[config.mk]
export PLATFORM = asap7
export DESIGN_NAME = coherence_mem_control
export DESIGN_NICKNAME = d
export VERILOG_FILES = /design/src/rtl/coherence_mem_control_pkg.sv /design/src/rtl/coherence_mem_control_rr_arbiter2.sv /design/src/rtl/coherence_mem_control.sv
export SDC_FILE = /design/constraint.sdc
export NUM_CORES = 1
export LEC_CHECK = 0
export ABC_AREA = 1
export BUFFER_PORTS_ARGS = -buffer_cell BUFx2_ASAP7_75t_R
export CAP_MARGIN = 0
export CORE_MARGIN = 1.5
export CORE_UTILIZATION = 29
export CORNER = TC
export DETAILED_ROUTE_END_ITERATION = 12
export PLACE_DENSITY = 0.67
export SYNTH_ARGS = -nofsm -noshare
export SYNTH_HDL_FRONTEND = slang
export SYNTH_SLANG_ARGS = --single-unit
[constraint.sdc]
# times in ps, capacitances in fF
create_clock -name CLK -period 220 [get_ports CLK]
set_input_delay 22 -clock CLK [delete_from_list [all_inputs] [get_ports CLK]]
set_output_delay 22 -clock CLK [all_outputs]
set_load 2 [all_outputs]
[src/rtl/coherence_mem_control_pkg.sv]
// Shared types for the dual-core coherence memory controller.
//   word_t      - 32-bit data/address word
//   ramstate_t  - RAM handshake state (FREE/BUSY/ACCESS/ERROR)
//   ccstate_t   - controller FSM state
//   reqclass_t  - request class chosen in IDLE, highest priority first
package coherence_mem_control_pkg;

    localparam int WORD_W = 32;

    typedef logic [WORD_W-1:0] word_t;

    typedef enum logic [1:0] {
        FREE   = 2'd0,
        BUSY   = 2'd1,
        ACCESS = 2'd2,
        ERROR  = 2'd3
    } ramstate_t;

    typedef enum logic [2:0] {
        IDLE       = 3'd0,
        WB         = 3'd1,
        RD         = 3'd2,
        IFETCH     = 3'd3,
        SNOOP      = 3'd4,
        SNOOP_RESP = 3'd5,
        C2C        = 3'd6,
        RD_SNOOPED = 3'd7
    } ccstate_t;

    typedef enum logic [2:0] {
        CLS_NONE = 3'd0,
        CLS_WB   = 3'd1,
        CLS_COH  = 3'd2,
        CLS_RD   = 3'd3,
        CLS_IF   = 3'd4
    } reqclass_t;

endpackage

[src/rtl/coherence_mem_control_rr_arbiter2.sv]
// Two-requester round-robin arbiter (purely combinational).
//   req        in  [1:0]  request vector, one bit per CPU
//   last_grant in  1      CPU granted most recently
//   grant      out 1      index of the winning CPU
//   valid      out 1      at least one request present
module rr_arbiter2 (
    input  logic [1:0] req,
    input  logic       last_grant,
    output logic       grant,
    output logic       valid
);

    // A sole requester always wins; on contention the CPU that did not
    // win last time gets the grant.
    always_comb begin
        valid = |req;
        if (req == 2'b11) begin
            grant = ~last_grant;
        end else begin
            grant = req[1];
        end
    end

endmodule

[src/rtl/coherence_mem_control.sv]
// Bus-side coherence/memory controller for the dual-core design.
// Arbitrates icache/dcache requests of both CPUs onto the single RAM port
// and runs MSI snoops between the two dcaches, including cache-to-cache
// transfer with a concurrent RAM writeback.
//
// Ports:
//   CLK, RST                clock, async active-high reset
//   iREN, dREN, dWEN        per-CPU cache requests
//   iaddr, daddr, dstore    per-CPU request address / write data
//   ccwrite, cctrans        per-CPU coherence intent / snoop response
//   ramload, ramstate       RAM read data and handshake state
//   iwait, dwait            per-CPU stall (active high)
//   iload, dload            per-CPU read data
//   ccwait, ccinv           snoop hold / invalidate to the snooped dcache
//   ccsnoopaddr             per-CPU snoop address
//   ramREN, ramWEN          RAM enables
//   ramaddr, ramstore       RAM address / write data
//
// state      | meaning
// -----------+---------------------------------------------------------
// IDLE       | no transaction; pick class, then CPU round-robin
// WB         | plain dcache writeback of CPU g
// RD         | plain dcache read of CPU g
// IFETCH     | icache fetch of CPU g
// SNOOP      | snoop CPU o with the requester's address (1 cycle)
// SNOOP_RESP | sample CPU o's response (1 cycle)
// C2C        | o supplies data to g while it is written back to RAM
// RD_SNOOPED | RAM read for g while o is still held
module coherence_mem_control
    import coherence_mem_control_pkg::*;
#(
    parameter int CPUS = 2
) (
    input  logic                 CLK,
    input  logic                 RST,
    input  logic [CPUS-1:0]      iREN,
    input  logic [CPUS-1:0]      dREN,
    input  logic [CPUS-1:0]      dWEN,
    input  word_t [CPUS-1:0]     iaddr,
    input  word_t [CPUS-1:0]     daddr,
    input  word_t [CPUS-1:0]     dstore,
    input  logic [CPUS-1:0]      ccwrite,
    input  logic [CPUS-1:0]      cctrans,
    input  word_t                ramload,
    input  ramstate_t            ramstate,
    output logic [CPUS-1:0]      iwait,
    output logic [CPUS-1:0]      dwait,
    output word_t [CPUS-1:0]     iload,
    output word_t [CPUS-1:0]     dload,
    output logic [CPUS-1:0]      ccwait,
    output logic [CPUS-1:0]      ccinv,
    output word_t [CPUS-1:0]     ccsnoopaddr,
    output logic                 ramREN,
    output logic                 ramWEN,
    output word_t                ramaddr,
    output word_t                ramstore
);

    if (CPUS != 2) begin : g_bad_cpus
        $error("coherence_mem_control supports exactly 2 CPUs");
    end

    ccstate_t  state;
    ccstate_t  next_state;
    logic      last_grant;
    logic      g;
    logic      o;
    reqclass_t cls;
    logic [1:0] sel_req;
    logic      arb_grant;
    logic      arb_valid;

    // The CPU owning the current transaction is always the one granted
    // last, so last_grant doubles as the registered grant.
    assign g = last_grant;
    assign o = ~last_grant;

    always_comb begin
        cls     = CLS_NONE;
        sel_req = 2'b00;
        if (|(dWEN & ~cctrans)) begin
            cls     = CLS_WB;
            sel_req = dWEN & ~cctrans;
        end else if (|cctrans) begin
            cls     = CLS_COH;
            sel_req = cctrans;
        end else if (|(dREN & ~cctrans)) begin
            cls     = CLS_RD;
            sel_req = dREN & ~cctrans;
        end else if (|iREN) begin
            cls     = CLS_IF;
            sel_req = iREN;
        end
    end

    rr_arbiter2 u_arb (
        .req        (sel_req),
        .last_grant (last_grant),
        .grant      (arb_grant),
        .valid      (arb_valid)
    );

    always_ff @(posedge CLK or posedge RST) begin
        if (RST) begin
            state      <= IDLE;
            last_grant <= 1'b0;
        end else begin
            state <= next_state;
            if (state == IDLE && arb_valid) begin
                last_grant <= arb_grant;
            end
        end
    end

    always_comb begin
        next_state  = state;
        iwait       = '1;
        dwait       = '1;
        iload       = '0;
        dload       = '0;
        ccwait      = '0;
        ccinv       = '0;
        ccsnoopaddr = '0;
        ramREN      = 1'b0;
        ramWEN      = 1'b0;
        ramaddr     = '0;
        ramstore    = '0;

        case (state)
            IDLE: begin
                if (arb_valid) begin
                    case (cls)
                        CLS_WB:  next_state = WB;
                        CLS_COH: next_state = SNOOP;
                        CLS_RD:  next_state = RD;
                        CLS_IF:  next_state = IFETCH;
                        default: next_state = IDLE;
                    endcase
                end
            end

            WB: begin
                ramWEN   = 1'b1;
                ramaddr  = daddr[g];
                ramstore = dstore[g];
                if (ramstate == ACCESS) begin
                    dwait[g]   = 1'b0;
                    next_state = IDLE;
                end
            end

            RD, RD_SNOOPED: begin
                ramREN  = 1'b1;
                ramaddr = daddr[g];
                if (state == RD_SNOOPED) begin
                    ccwait[o] = 1'b1;
                end
                if (ramstate == ACCESS) begin
                    dload[g]   = ramload;
                    dwait[g]   = 1'b0;
                    next_state = IDLE;
                end
            end

            IFETCH: begin
                ramREN  = 1'b1;
                ramaddr = iaddr[g];
                if (ramstate == ACCESS) begin
                    iload[g]   = ramload;
                    iwait[g]   = 1'b0;
                    next_state = IDLE;
                end
            end

            SNOOP: begin
                ccwait[o]      = 1'b1;
                ccsnoopaddr[o] = daddr[g];
                ccinv[o]       = ccwrite[g];
                next_state     = SNOOP_RESP;
            end

            SNOOP_RESP: begin
                ccwait[o]      = 1'b1;
                ccsnoopaddr[o] = daddr[g];
                ccinv[o]       = ccwrite[g];
                if (cctrans[o] && dWEN[o]) begin
                    next_state = C2C;
                end else if (dREN[g]) begin
                    next_state = RD_SNOOPED;
                end else begin
                    // S->M upgrade: invalidation alone completes it.
                    dwait[g]   = 1'b0;
                    next_state = IDLE;
                end
            end

            C2C: begin
                // Modified line goes to the requester and to RAM at once.
                ccwait[o] = 1'b1;
                ramWEN    = 1'b1;
                ramaddr   = daddr[g];
                ramstore  = dstore[o];
                dload[g]  = dstore[o];
                if (ramstate == ACCESS) begin
                    dwait[g]   = 1'b0;
                    dwait[o]   = 1'b0;
                    next_state = IDLE;
                end
            end

            default: next_state = IDLE;
        endcase
    end

endmodule

==> impl_summary.log, run 1 <==
[metrics] outcome: finished, violations left
[metrics] failing checks: negative setup slack
[metrics] final critical-path share of the clock period: 1.47
[metrics] Port Buffers: 503
[metrics] Max-slew headroom: 0.753
[metrics] highest-utilization routing layer at the global route stage: M3
[metrics] die extent in x: 19.9 um
[metrics] endpoint kind of the worst setup timing path: primary output
[metrics] setup repair after global routing missed its margin: yes
[metrics] crit path max-delay cell type: DFFASRHQNx1_ASAP7_75t_R
[metrics] average via count per standard cell: 6.67
[metrics] number of clock buffers inserted by TritonCTS: 3
[metrics] buffer cell driving the clock tree root: BUFx4_ASAP7_75t_R
[metrics] commonest register cell after synthesis: DFFASRHQNx1_ASAP7_75t_R
[metrics] capture instance of the worst register-to-register path: state[0]$_DFFE_PP0P_
[metrics] share of layout cells above drive strength 1: 0.609
[metrics] iteration count of the initial detailed-routing pass: 4
[metrics] share of total power in combinational logic: 0.976
[metrics] maximum number of pins on one net before global-route repair: 34
[metrics] critical-path maximum fanout: 12
[metrics] transition at the pin with the smallest max-transition slack: 79.2 ps
[metrics] sequential cell area: 1.52 um^2
[metrics] clock tree skew after final layout: 1.25 ps
[metrics] setup ws final: -104 ps
[metrics] gr usage total: 0.119
[metrics] count of filler cells inserted in the layout: 1,391
[metrics] total power: 3200 uW
[metrics] estimated wirelength of the detail-placed design: 3.35 mm
[metrics] FF-to-FF setup slack: -38 ps
[metrics] Peak Freq: 3090 MHz
[metrics] Data required, critical path: 198 ps
[metrics] combined area of the multi-input logic cells: 81.1 um^2
[metrics] M4 track demand over resource in global routing: 0.0879
[metrics] clock input transition at the sequential cells of the worst setup and hold paths: 10 ps
[metrics] cell family with the largest share of critical-path delay: buffers and inverters
[metrics] initial standard-cell utilization of the core: 0.294
[metrics] number of rows in the core area: 62
[metrics] sum of buffers and inverters on the critical path: 5
[metrics] floorplan die height: 19.9 um
[metrics] Synth Register Bits: 4
[metrics] Tightest Hold Check Type: in2async
[metrics] sequential cell area fraction in the yosys report: 0.0182
[metrics] I/O pin cnt: 504
[metrics] DR iter-0 viols: 121
[metrics] final weighted congestion of routability-driven global placement: 0.650
[metrics] total of endpoints with negative setup slack in the final report: 270
[metrics] Layout Nets: 1,678
[metrics] minimum period implied by the final worst setup slack: 324 ps
[metrics] beginning of the worst register-to-register path: g$_DFFE_PP0P_
[metrics] Global Route M3 Usage: 0.235
[metrics] Max Root-Sink Buffers: 2
[metrics] insertion delay of the later-clocked pin in the worst-skew pair: 44 ps
[metrics] count of placed standard cells in the final layout, fillers left out: 1,562
[metrics] Mapped Cells: 858
[metrics] CTS H-tree depth: 1
[metrics] Final ANT Viol Nets: 0
[metrics] netlist area before placement: 83.1 um^2
[metrics] final hold viol count: 0
[metrics] Syn Area/Cell: 0.0969 um^2
[metrics] switching part of the total power: 0.533
[metrics] count of maximum capacitance violations: 0
[metrics] startpoint types: register
[metrics] sequential cell fraction of total power: 0.014
[metrics] area overhead of the layout relative to synthesis: 83.3%
[metrics] internal power: 1500 uW
[metrics] via count of the first global-routing pass: 9,969
[metrics] global routing usage on M2: 0.224
[metrics] TritonCTS clock tree: done
[metrics] VDD IR-drop max: 0.00736 V
[metrics] Die Area: 397 um^2
[metrics] Diodes inserted: 0
[metrics] share of power burned in the clock network: 0.010
[metrics] leakage power: 0.182 uW
[metrics] reported net switching power: 1710 uW
[metrics] Arr. time, crit path: 302 ps
[metrics] GR Overflow Total: 0
[metrics] ordered list of cells on the worst path: INVx4 -> NOR2x2 -> BUFx6f -> NOR2x2 -> AND2x4 -> INVx5 -> BUFx6f -> OAI21x1 -> BUFx2
[metrics] length in cells of the worst reg-to-reg path: 8
[metrics] DRC violations left: 0
[metrics] type of the worst setup path: reg2out
[metrics] Warnings, synthesis: 1
[metrics] final slew viol count: 0
[metrics] routed wire length: 4.12 mm
[metrics] average wire per standard cell: 2.64 um
[metrics] core area: 283 um^2
[metrics] Post-synth ARST share: 1.00
[metrics] number of placed cells counting well taps: 1,506
[metrics] number of library cell types mapped by synthesis: 28
[metrics] global-route wire length before repair: 5.87 mm
[metrics] Vias: 10,400
[metrics] ratio of total power to cell area: 21,000 mW/mm^2
[metrics] sinks on the clock net: 4
[metrics] maximum cell stage delay along the critical path: 70 ps
==> registers in the layout (all words and copies together), names as in the netlist <==
signal / flops
state: 3
g: 1
==> per-stage QoR <==
stage	instance area (um^2)	hold WS [ps]	util	TNS [ps]	setup WS, ps
6_report	152	16.7	0.538	-21878	-104
2_1_floorplan	88.9	9.45	-	-6395	-39.0
3_5_place_dp	130	29.0	0.461	-9534	-54.3
5_1_grt	152	18.7	0.538	-23772	-109
3_3_place_gp	130	29.2	0.461	-9206	-51.8
4_1_cts	147	16.3	0.519	-21482	-99.9
==> tightest hold or removal path, stage by stage <==
cell               delay [ps]
BUFx2_ASAP7_75t_R          15
BUFx2_ASAP7_75t_R          17
BUFx2_ASAP7_75t_R          17
INVx1_ASAP7_75t_R          17
==> Yosys cell counts, types with 4 or more instances <==
| cell | n | share of area |
|---|---|---|
| NAND2x2_ASAP7_75t_R | 8 | 0.014 |
| BUFx6f_ASAP7_75t_R | 4 | 0.0070 |
| OA21x2_ASAP7_75t_R | 33 | 0.041 |
| NAND3x1_ASAP7_75t_R | 32 | 0.062 |
| DFFASRHQNx1_ASAP7_75t_R | 4 | 0.018 |
| AND3x1_ASAP7_75t_R | 38 | 0.040 |
| BUFx12f_ASAP7_75t_R | 10 | 0.032 |
| OAI21x1_ASAP7_75t_R | 105 | 0.15 |
| AO21x1_ASAP7_75t_R | 73 | 0.077 |
| BUFx2_ASAP7_75t_R | 43 | 0.038 |
| NOR2x2_ASAP7_75t_R | 7 | 0.012 |
| BUFx3_ASAP7_75t_R | 8 | 0.0084 |
| INVx2_ASAP7_75t_R | 6 | 0.0042 |
| NOR2x1_ASAP7_75t_R | 111 | 0.12 |
| NAND2x1_ASAP7_75t_R | 303 | 0.32 |
| BUFx4f_ASAP7_75t_R | 6 | 0.0084 |
| INVx1_ASAP7_75t_R | 46 | 0.024 |
| AOI21x1_ASAP7_75t_R | 8 | 0.011 |
==> what timing repair did <==
action | 4_1_cts | 5_1_grt
endpoints found under the setup margin | 269 | 269
gates resized for setup | 326 | 109
setup buffers | 18 | 16
cloned | 18 | 2
hold buffers | 2 | 0
hold endpoints to repair | 4 | 0
pin swaps | 64 | 49
==> layout by cell type, fill, tap and decap left out, types with 3 or more instances in the layout <==
cell                     count
NAND2x2_ASAP7_75t_R        107
DFFASRHQNx1_ASAP7_75t_R      4
BUFx2_ASAP7_75t_R          356
BUFx6f_ASAP7_75t_R         126
AND3x1_ASAP7_75t_R          37
BUFx3_ASAP7_75t_R          130
INVx5_ASAP7_75t_R            4
TIEHIx1_ASAP7_75t_R          4
NOR2x1_ASAP7_75t_R          47
OAI21x1_ASAP7_75t_R        105
BUFx12f_ASAP7_75t_R         22
BUFx4_ASAP7_75t_R            3
BUFx10_ASAP7_75t_R           3
AO21x1_ASAP7_75t_R          71
INVx1_ASAP7_75t_R           45
NAND3x1_ASAP7_75t_R         32
AOI21x1_ASAP7_75t_R          8
NOR2x2_ASAP7_75t_R          72
BUFx4f_ASAP7_75t_R           5
OA21x2_ASAP7_75t_R          33
NAND2x1_ASAP7_75t_R        204
INVx2_ASAP7_75t_R            4
==> how the worst max path moves through the flow <==
stage	end	depth (start not counted)	from	slack, ps
floorplan	dwait[0]	8	state[0]$_DFFE_PP0P_	-39
global placement	dwait[0]	9	state[0]$_DFFE_PP0P_	-52
detailed placement	dwait[0]	9	state[0]$_DFFE_PP0P_	-54
CTS	ramaddr[3]	9	state[0]$_DFFE_PP0P_	-100
global route	dload[46]	9	state[0]$_DFFE_PP0P_	-109
finish	dload[46]	9	state[0]$_DFFE_PP0P_	-104
==> final cells by class <==
class | count | area share
Clock buffer | 3 | 0.00201
Inverter | 54 | 0.0180
Multi-Input combinational cell | 729 | 0.532
Sequential cell | 4 | 0.00995
Tap cell | 124 | 0.0237
Tie cell | 4 | 0.00115
Timing Repair Buffer | 642 | 0.411
Timing Repair inverter | 2 | 0.00144
==> layer usage <==
metal	part of all wire	vias up	wire, um
M1	-	3903	-
M2	0.30	5347	1230
M3	0.45	962	1850
M4	0.19	210	798
M5	0.058	2	238
M6	0	0	0
M7	0	-	0
==> logic make-up after synthesis <==
group                  Yosys count  share of synthesized area
flip-flops                       4                     0.0182
other                            1                   0.000526
AO/OA/AOI/OAI                  221                      0.279
AND/OR/NAND/NOR                507                      0.579
buffers and inverters          125                      0.123
==> power groups by stage <==
stage          clock network, uW  logic (uW)  registers (uW)
2_1_floorplan                  0        1880            53.0
3_3_place_gp                   0        2620            45.1
3_5_place_dp                   0        2630            45.3
4_1_cts                     32.9        3020            44.9
5_1_grt                     33.9        3250            45.2
6_report                    32.9        3130            44.8
Note: power is estimated with default switching activity, not from simulation.
==> inputs of run 2 (changes only) <==
--- a/config.mk
+++ b/config.mk
@@ -6,7 +6,7 @@
 export NUM_CORES = 1
 export LEC_CHECK = 0
 export ABC_AREA = 1
-export BUFFER_PORTS_ARGS = -buffer_cell BUFx2_ASAP7_75t_R
+export BUFFER_PORTS_ARGS = -buffer_cell BUFx4_ASAP7_75t_R
 export CAP_MARGIN = 0
 export CORE_MARGIN = 1.5
 export CORE_UTILIZATION = 29
==> run 2 against run 1 <==
Cell count increased by 0.32%. The flow still finishes with violations (negative setup slack). Sequential cell count unchanged. Combinational power increased by 12%. Maximum frequency increased by 0.25%.
==> impl_summary.log, run 2 (synthesis results as in run 1) <==
[metrics] maximum cell stage delay along the critical path: 67 ps (-2 ps)
[metrics] I/O pin cnt: 504 (unchanged)
[metrics] number of placed cells counting well taps: 1,502 (-0.27%)
[metrics] critical-path maximum fanout: 21 (+9)
[metrics] top library cells by usage in the layout, fill and taps aside: BUFx4_ASAP7_75t_R, NAND2x1_ASAP7_75t_R, BUFx6f_ASAP7_75t_R
[metrics] clock input transition at the sequential cells of the worst setup and hold paths: 10 ps (about the same)
[metrics] transition at the pin with the smallest max-transition slack: 68.9 ps (-10.2 ps)
[metrics] ordered list of cells on the worst path: BUFx6f -> BUFx3 -> BUFx6f -> BUFx12f -> NAND2x1 -> AO21x1 -> OAI21x1 -> BUFx4f
[metrics] sequential cell fraction of total power: 0.013 (about the same)
[metrics] share of layout cells above drive strength 1: 0.622 (+0.0131)
[metrics] average wire per standard cell: 2.75 um (+4.2%)
[metrics] share of power burned in the clock network: 0.009 (about the same)
[metrics] endpoint kind of the worst setup timing path: primary output
[metrics] maximum number of pins on one net before global-route repair: 34 (unchanged)
[metrics] estimated wirelength of the detail-placed design: 3.50 mm (+4.5%)
[metrics] ratio of total power to cell area: 21,200 mW/mm^2 (+0.90%)
[metrics] final slew viol count: 0 (unchanged)
[metrics] buffer cell driving the clock tree root: BUFx4_ASAP7_75t_R
[metrics] sum of buffers and inverters on the critical path: 5 (unchanged)
[metrics] global-route wire length before repair: 5.88 mm (+0.22%)
[metrics] CTS H-tree depth: 1 (unchanged)
[metrics] number of clock buffers inserted by TritonCTS: 3 (unchanged)
[metrics] total of endpoints with negative setup slack in the final report: 270 (unchanged)
[metrics] gr usage total: 0.121 (+0.00148)
[metrics] average via count per standard cell: 6.61 (-0.88%)
[metrics] count of maximum capacitance violations: 0 (unchanged)
[metrics] via count of the first global-routing pass: 9,706 (-2.6%)
[metrics] Finished Cell Area: 169 um^2 (+11%)
[metrics] Data required, critical path: 198 ps (about the same)
[metrics] clock tree skew after final layout: 0.828 ps (-0.421 ps)
[metrics] TritonCTS clock tree: done
[metrics] Final ANT Viol Nets: 0 (unchanged)
[metrics] Tightest Hold Check Type: in2async
[metrics] setup ws final: -103 ps (+0.793 ps)
[metrics] crit path max-delay cell type: DFFASRHQNx1_ASAP7_75t_R
[metrics] Max Root-Sink Buffers: 2 (unchanged)
[metrics] beginning of the worst register-to-register path: state[2]$_DFFE_PP0P_
[metrics] Die Area: 397 um^2 (unchanged)
[metrics] Diodes inserted: 0 (unchanged)
[metrics] share of total power in combinational logic: 0.978 (+0.002)
[metrics] VDD IR-drop max: 0.00767 V (+4.2%)
[metrics] floorplan die height: 19.9 um (unchanged)
[metrics] Vias: 10,400 (-0.57%)
[metrics] Arr. time, crit path: 301 ps (about the same)
[metrics] iteration count of the initial detailed-routing pass: 3 (-1)
[metrics] initial standard-cell utilization of the core: 0.294 (unchanged)
[metrics] final critical-path share of the clock period: 1.47 (-0.00360)
[metrics] switching part of the total power: 0.501 (-0.0319)
[metrics] insertion delay of the later-clocked pin in the worst-skew pair: 44 ps (about the same)
[metrics] cell family with the largest share of critical-path delay: buffers and inverters
[metrics] length in cells of the worst reg-to-reg path: 10 (+2)
[metrics] final hold viol count: 0 (unchanged)
[metrics] setup repair after global routing missed its margin: yes
[metrics] DRC violations left: 0 (unchanged)
[metrics] flip-flop count of the largest register, all copies and words added: 3 (unchanged)
[metrics] Peak Freq: 3100 MHz (+0.25%)
[metrics] count of filler cells inserted in the layout: 1,422 (+2.2%)
[metrics] type of the worst setup path: reg2out
[metrics] total power: 3600 uW (+12%)
[metrics] most common cell after layout, fill and taps aside: BUFx4_ASAP7_75t_R
[metrics] cell repeated most along the worst path: BUFx6f_ASAP7_75t_R
[metrics] internal power: 1790 uW (+20%)
[metrics] core area: 283 um^2 (unchanged)
[metrics] count of placed standard cells in the final layout, fillers left out: 1,567 (+0.32%)
[metrics] Max-slew headroom: 0.785 (+0.0320)
[metrics] leakage power: 0.217 uW (+19%)
[metrics] sinks on the clock net: 4 (unchanged)
[metrics] Top reg by flops: state
[metrics] routed wire length: 4.30 mm (+4.5%)
[metrics] outcome: finished, violations left
[metrics] failing checks: negative setup slack
[metrics] GR Overflow Total: 0 (unchanged)
[metrics] number of rows in the core area: 62 (unchanged)
[metrics] FF-to-FF setup slack: -33 ps (+4 ps)
[metrics] DR iter-0 viols: 85 (-30%)
[metrics] capture instance of the worst register-to-register path: state[2]$_DFFE_PP0P_
[metrics] area overhead of the layout relative to synthesis: 104%
[metrics] startpoint types: register
[metrics] Port Buffers: 503 (unchanged)
[metrics] minimum period implied by the final worst setup slack: 323 ps (-0.793 ps)
[metrics] Layout Nets: 1,683 (+0.30%)
[metrics] reported net switching power: 1800 uW (+5.5%)
[metrics] placed cell areas: 144 um^2 (+11%)
[metrics] die extent in x: 19.9 um (unchanged)
[metrics] final weighted congestion of routability-driven global placement: 0.628 (-3.3%)
-- run 2: cell type report --
class                      count  area (um^2)  share of cell area
inverter                      54         2.80              0.0165
clock buffer                   3        0.306             0.00181
sequential                     4         1.52             0.00895
timing repair inverter         2        0.204             0.00121
tap                          124         3.62              0.0213
multi-input combinational    728         81.9               0.484
tie                            4        0.175             0.00103
timing repair buffer         648         78.8               0.465
-- run 2: worst min-delay path, cell delays in order --
cell	delay [ps]
BUFx2_ASAP7_75t_R	15
BUFx4_ASAP7_75t_R	24
INVx1_ASAP7_75t_R	18
-- run 2: repair_timing --
item	4_1_cts	5_1_grt
resized for setup	314	276
pin swaps	44	105
endpoints found under the hold margin	4	0
endpoints found under the setup margin	270	269
hold buffers	1	0
cloned	12	12
setup buffers	15	33
-- run 2: worst max-delay path by stage --
stage,start,endpoint,depth (start not counted)
floorplan,state[0]$_DFFE_PP0P_,dwait[0],8
global placement,g$_DFFE_PP0P_,dload[7],6
detailed placement,g$_DFFE_PP0P_,dload[7],6
CTS,state[0]$_DFFE_PP0P_,dload[25],8
global route,state[0]$_DFFE_PP0P_,ramaddr[15],9
finish,g$_DFFE_PP0P_,ramaddr[8],8
-- run 2: power by group through the flow --
stage	clock network (uW)	logic [uW]	registers, uW
floorplan	0	1880	53.0
global placement	0	2850	48.8
detailed placement	0	2850	49.1
CTS	33.3	3180	45.8
global route	34.8	3640	47.1
finish	33.1	3520	46.4
-- run 2: per-layer routing --
layer	global-route usage	up-vias	part of all wire	wire length [um]
M1	-	3911	-	-
M2	0.229	5338	0.31	1340
M3	0.237	897	0.45	1960
M4	0.0917	213	0.18	781
M5	0.0347	6	0.052	224
M6	0	0	0	0
M7	0	-	0	0
-- run 2: stage by stage --
stage                     TNS, ps  setup slack [ps]   util  hold slack, ps
after floorplan             -6395             -39.0      -            9.45
after global placement     -11657             -60.4  0.510            36.7
after detailed placement   -12019             -64.3  0.510            37.1
after CTS                  -22006              -101  0.558            8.12
after global routing       -24361              -109  0.599            8.42
final                      -22076              -103  0.599            7.71
==> inputs of run 3 (changes only) <==
--- a/config.mk
+++ b/config.mk
@@ -13,6 +13,7 @@
 export CORNER = TC
 export DETAILED_ROUTE_END_ITERATION = 12
 export PLACE_DENSITY = 0.67
+export SETUP_SLACK_MARGIN = 40.0
 export SYNTH_ARGS = -nofsm -noshare
 export SYNTH_HDL_FRONTEND = slang
 export SYNTH_SLANG_ARGS = --single-unit
==> run 3 against run 2 <==
Via count grew 1.8%. Global-route usage grew 0.39 points. Cell area grew 5.6%. The run still ends with negative setup slack unresolved. Combinational power grew 7.1%. Routed wire length increased by 0.67%. Largest power group unchanged. Maximum frequency rose by 1.3%. Power rose by 7.2%.
==> impl_summary.log, run 3 (synthesis results as in run 1) <==
[metrics] clock tree skew after final layout: 1.47 ps (+0.644 ps)
[metrics] count of placed standard cells in the final layout, fillers left out: 1,590 (+1.5%)
[metrics] global-route wire length before repair: 6.08 mm (+3.3%)
[metrics] area overhead of the layout relative to synthesis: 115%
[metrics] DR iter-0 viols: 94 (+11%)
[metrics] Max-slew headroom: 0.676 (-0.108)
[metrics] Tightest Hold Check Type: in2async
[metrics] number of rows in the core area: 62 (unchanged)
[metrics] final hold viol count: 0 (unchanged)
[metrics] flip-flop count of the largest register, all copies and words added: 3 (unchanged)
[metrics] setup repair after global routing missed its margin: yes
[metrics] initial standard-cell utilization of the core: 0.294 (unchanged)
[metrics] Peak Freq: 3140 MHz (+1.3%)
[metrics] DR WL M3: 1.93 mm (-1.3%)
[metrics] number of placed cells counting well taps: 1,527 (+1.7%)
[metrics] setup ws final: -98.8 ps (+4.26 ps)
[metrics] buffer cell driving the clock tree root: BUFx4_ASAP7_75t_R
[metrics] total power: 3850 uW (+7.2%)
[metrics] outcome: finished, violations left
[metrics] iteration count of the initial detailed-routing pass: 4 (+1)
[metrics] Data required, critical path: 198 ps (about the same)
[metrics] startpoint types: register
[metrics] minimum period implied by the final worst setup slack: 319 ps (-4.26 ps)
[metrics] total of endpoints with negative setup slack in the final report: 270 (unchanged)
[metrics] insertion delay of the later-clocked pin in the worst-skew pair: 45 ps (about the same)
[metrics] die extent in x: 19.9 um (unchanged)
[metrics] Top reg by flops: state
[metrics] Arr. time, crit path: 297 ps (-4 ps)
[metrics] sinks on the clock net: 4 (unchanged)
[metrics] TritonCTS clock tree: done
[metrics] top library cells by usage in the layout, fill and taps aside: BUFx4_ASAP7_75t_R, NAND2x1_ASAP7_75t_R, BUFx6f_ASAP7_75t_R
[metrics] number of clock buffers inserted by TritonCTS: 3 (unchanged)
[metrics] Port Buffers: 503 (unchanged)
[metrics] via count of the first global-routing pass: 10,100 (+3.8%)
[metrics] final weighted congestion of routability-driven global placement: 0.606 (-3.5%)
[metrics] leakage power: 0.239 uW (+10%)
[metrics] VDD IR-drop max: 0.00749 V (-2.3%)
[metrics] Vias: 10,600 (+1.8%)
[metrics] share of layout cells above drive strength 1: 0.653 (+0.0312)
[metrics] most common cell after layout, fill and taps aside: BUFx4_ASAP7_75t_R
[metrics] critical-path maximum fanout: 14 (-33%)
[metrics] Final ANT Viol Nets: 0 (unchanged)
[metrics] CTS H-tree depth: 1 (unchanged)
[metrics] average via count per standard cell: 6.64 (+0.34%)
[metrics] endpoint kind of the worst setup timing path: primary output
[metrics] maximum number of pins on one net before global-route repair: 30 (-12%)
[metrics] DRC violations left: 0 (unchanged)
[metrics] type of the worst setup path: reg2out
[metrics] floorplan die height: 19.9 um (unchanged)
[metrics] failing checks: negative setup slack
[metrics] Max Root-Sink Buffers: 2 (unchanged)
[metrics] gr usage total: 0.125 (+0.00386)
[metrics] GR Overflow Total: 0 (unchanged)
[metrics] Layout Nets: 1,706 (+1.4%)
[metrics] Diodes inserted: 0 (unchanged)
[metrics] core area: 283 um^2 (unchanged)
[metrics] final slew viol count: 0 (unchanged)
[metrics] transition at the pin with the smallest max-transition slack: 104 ps (+34.7 ps)
[metrics] estimated wirelength of the detail-placed design: 3.47 mm (-0.70%)
[metrics] ratio of total power to cell area: 21,500 mW/mm^2 (+1.5%)
[metrics] count of maximum capacitance violations: 0 (unchanged)
[metrics] average wire per standard cell: 2.73 um (-0.78%)
[metrics] sum of M4 wire segment lengths after detailed routing: 678 um (-13%)
[metrics] I/O pin cnt: 504 (unchanged)
[metrics] clock input transition at the sequential cells of the worst setup and hold paths: 11 ps (about the same)
[metrics] sum of routed wire segments on M2: 1.33 mm (-1.3%)
[metrics] share of the core filled with cells in the final layout: 0.632 (+0.0338)
[metrics] final critical-path share of the clock period: 1.45 (-0.0194)
[metrics] Die Area: 397 um^2 (unchanged)
[metrics] Worst Hold Slack: 7.00 ps (-0.711 ps)
[metrics] routed wire length: 4.33 mm (+0.67%)
==> run 3: critical path, cell delays in order (launching register included) <==
cell and delay, ps:
DFFASRHQNx1_ASAP7_75t_R 71, INVx4_ASAP7_75t_R 19, NOR2x2_ASAP7_75t_R 20, NAND2x2_ASAP7_75t_R 17, BUFx3_ASAP7_75t_R 22, NAND2x2_ASAP7_75t_R 11
NOR2x2_ASAP7_75t_R 22, BUFx12f_ASAP7_75t_R 27, OAI21x1_ASAP7_75t_R 14, BUFx4f_ASAP7_75t_R 21
==> run 3: cell type report <==
cell class | instances | area (um^2)
Fill cell | 1308 | 104
Timing Repair Buffer | 671 | 86.2
Multi-Input combinational cell | 729 | 84.2
Tap cell | 124 | 3.62
Inverter | 54 | 2.77
Sequential cell | 4 | 1.52
Clock buffer | 3 | 0.306
Tie cell | 4 | 0.175
Timing Repair inverter | 1 | 0.117
==> run 3: metal layers <==
metal | vias up | track usage
M2 | 5396 | 0.241
M6 | 0 | 0
M4 | 298 | 0.0745
M1 | 3958 | -
M5 | 4 | 0.0587
M3 | 897 | 0.238
M7 | - | 0
==> run 3: power breakdown <==
part           switching, uW  total (uW)  internal [uW]
clock network           9.17        33.4           24.2
logic                   1840        3770           1930
registers               10.2        47.2           37.0
==> run 3: per-stage QoR <==
stage          cell area [um^2]  TNS, ps  setup WS [ps]
2_1_floorplan              89.1    -6659          -39.0
3_3_place_gp                148   -10545          -59.1
3_5_place_dp                148   -10885          -60.6
4_1_cts                     171   -21774          -98.0
5_1_grt                     179   -25030           -109
6_report                    179   -22510          -98.8
==> run 3: path summary, 6_finish.rpt <==
| check | startpoint | end | slack [ps] | cells past startpoint |
|---|---|---|---|---|
| worst min-delay path | RST | state[1]$_DFFE_PP0P_ | 7 | 3 |
| worst min register to register | g$_DFFE_PP0P_ | g$_DFFE_PP0P_ | 101 | 3 |
| min in group CLK | dWEN[0] | state[0]$_DFFE_PP0P_ | 33 | 5 |
| worst max register to register | g$_DFFE_PP0P_ | state[0]$_DFFE_PP0P_ | -43 | 10 |
| worst max-delay path | state[0]$_DFFE_PP0P_ | ramaddr[24] | -99 | 9 |
| max in group asynchronous | RST | state[2]$_DFFE_PP0P_ | 201 | 3 |
==> run 3: what timing repair did <==
item	CTS	global route
endpoints found under the hold margin	4	0
hold buffers	1	0
cloned	23	3
setup buffers	23	10
resized for setup	487	205
endpoints found under the setup margin	270	270
pin swaps	145	125
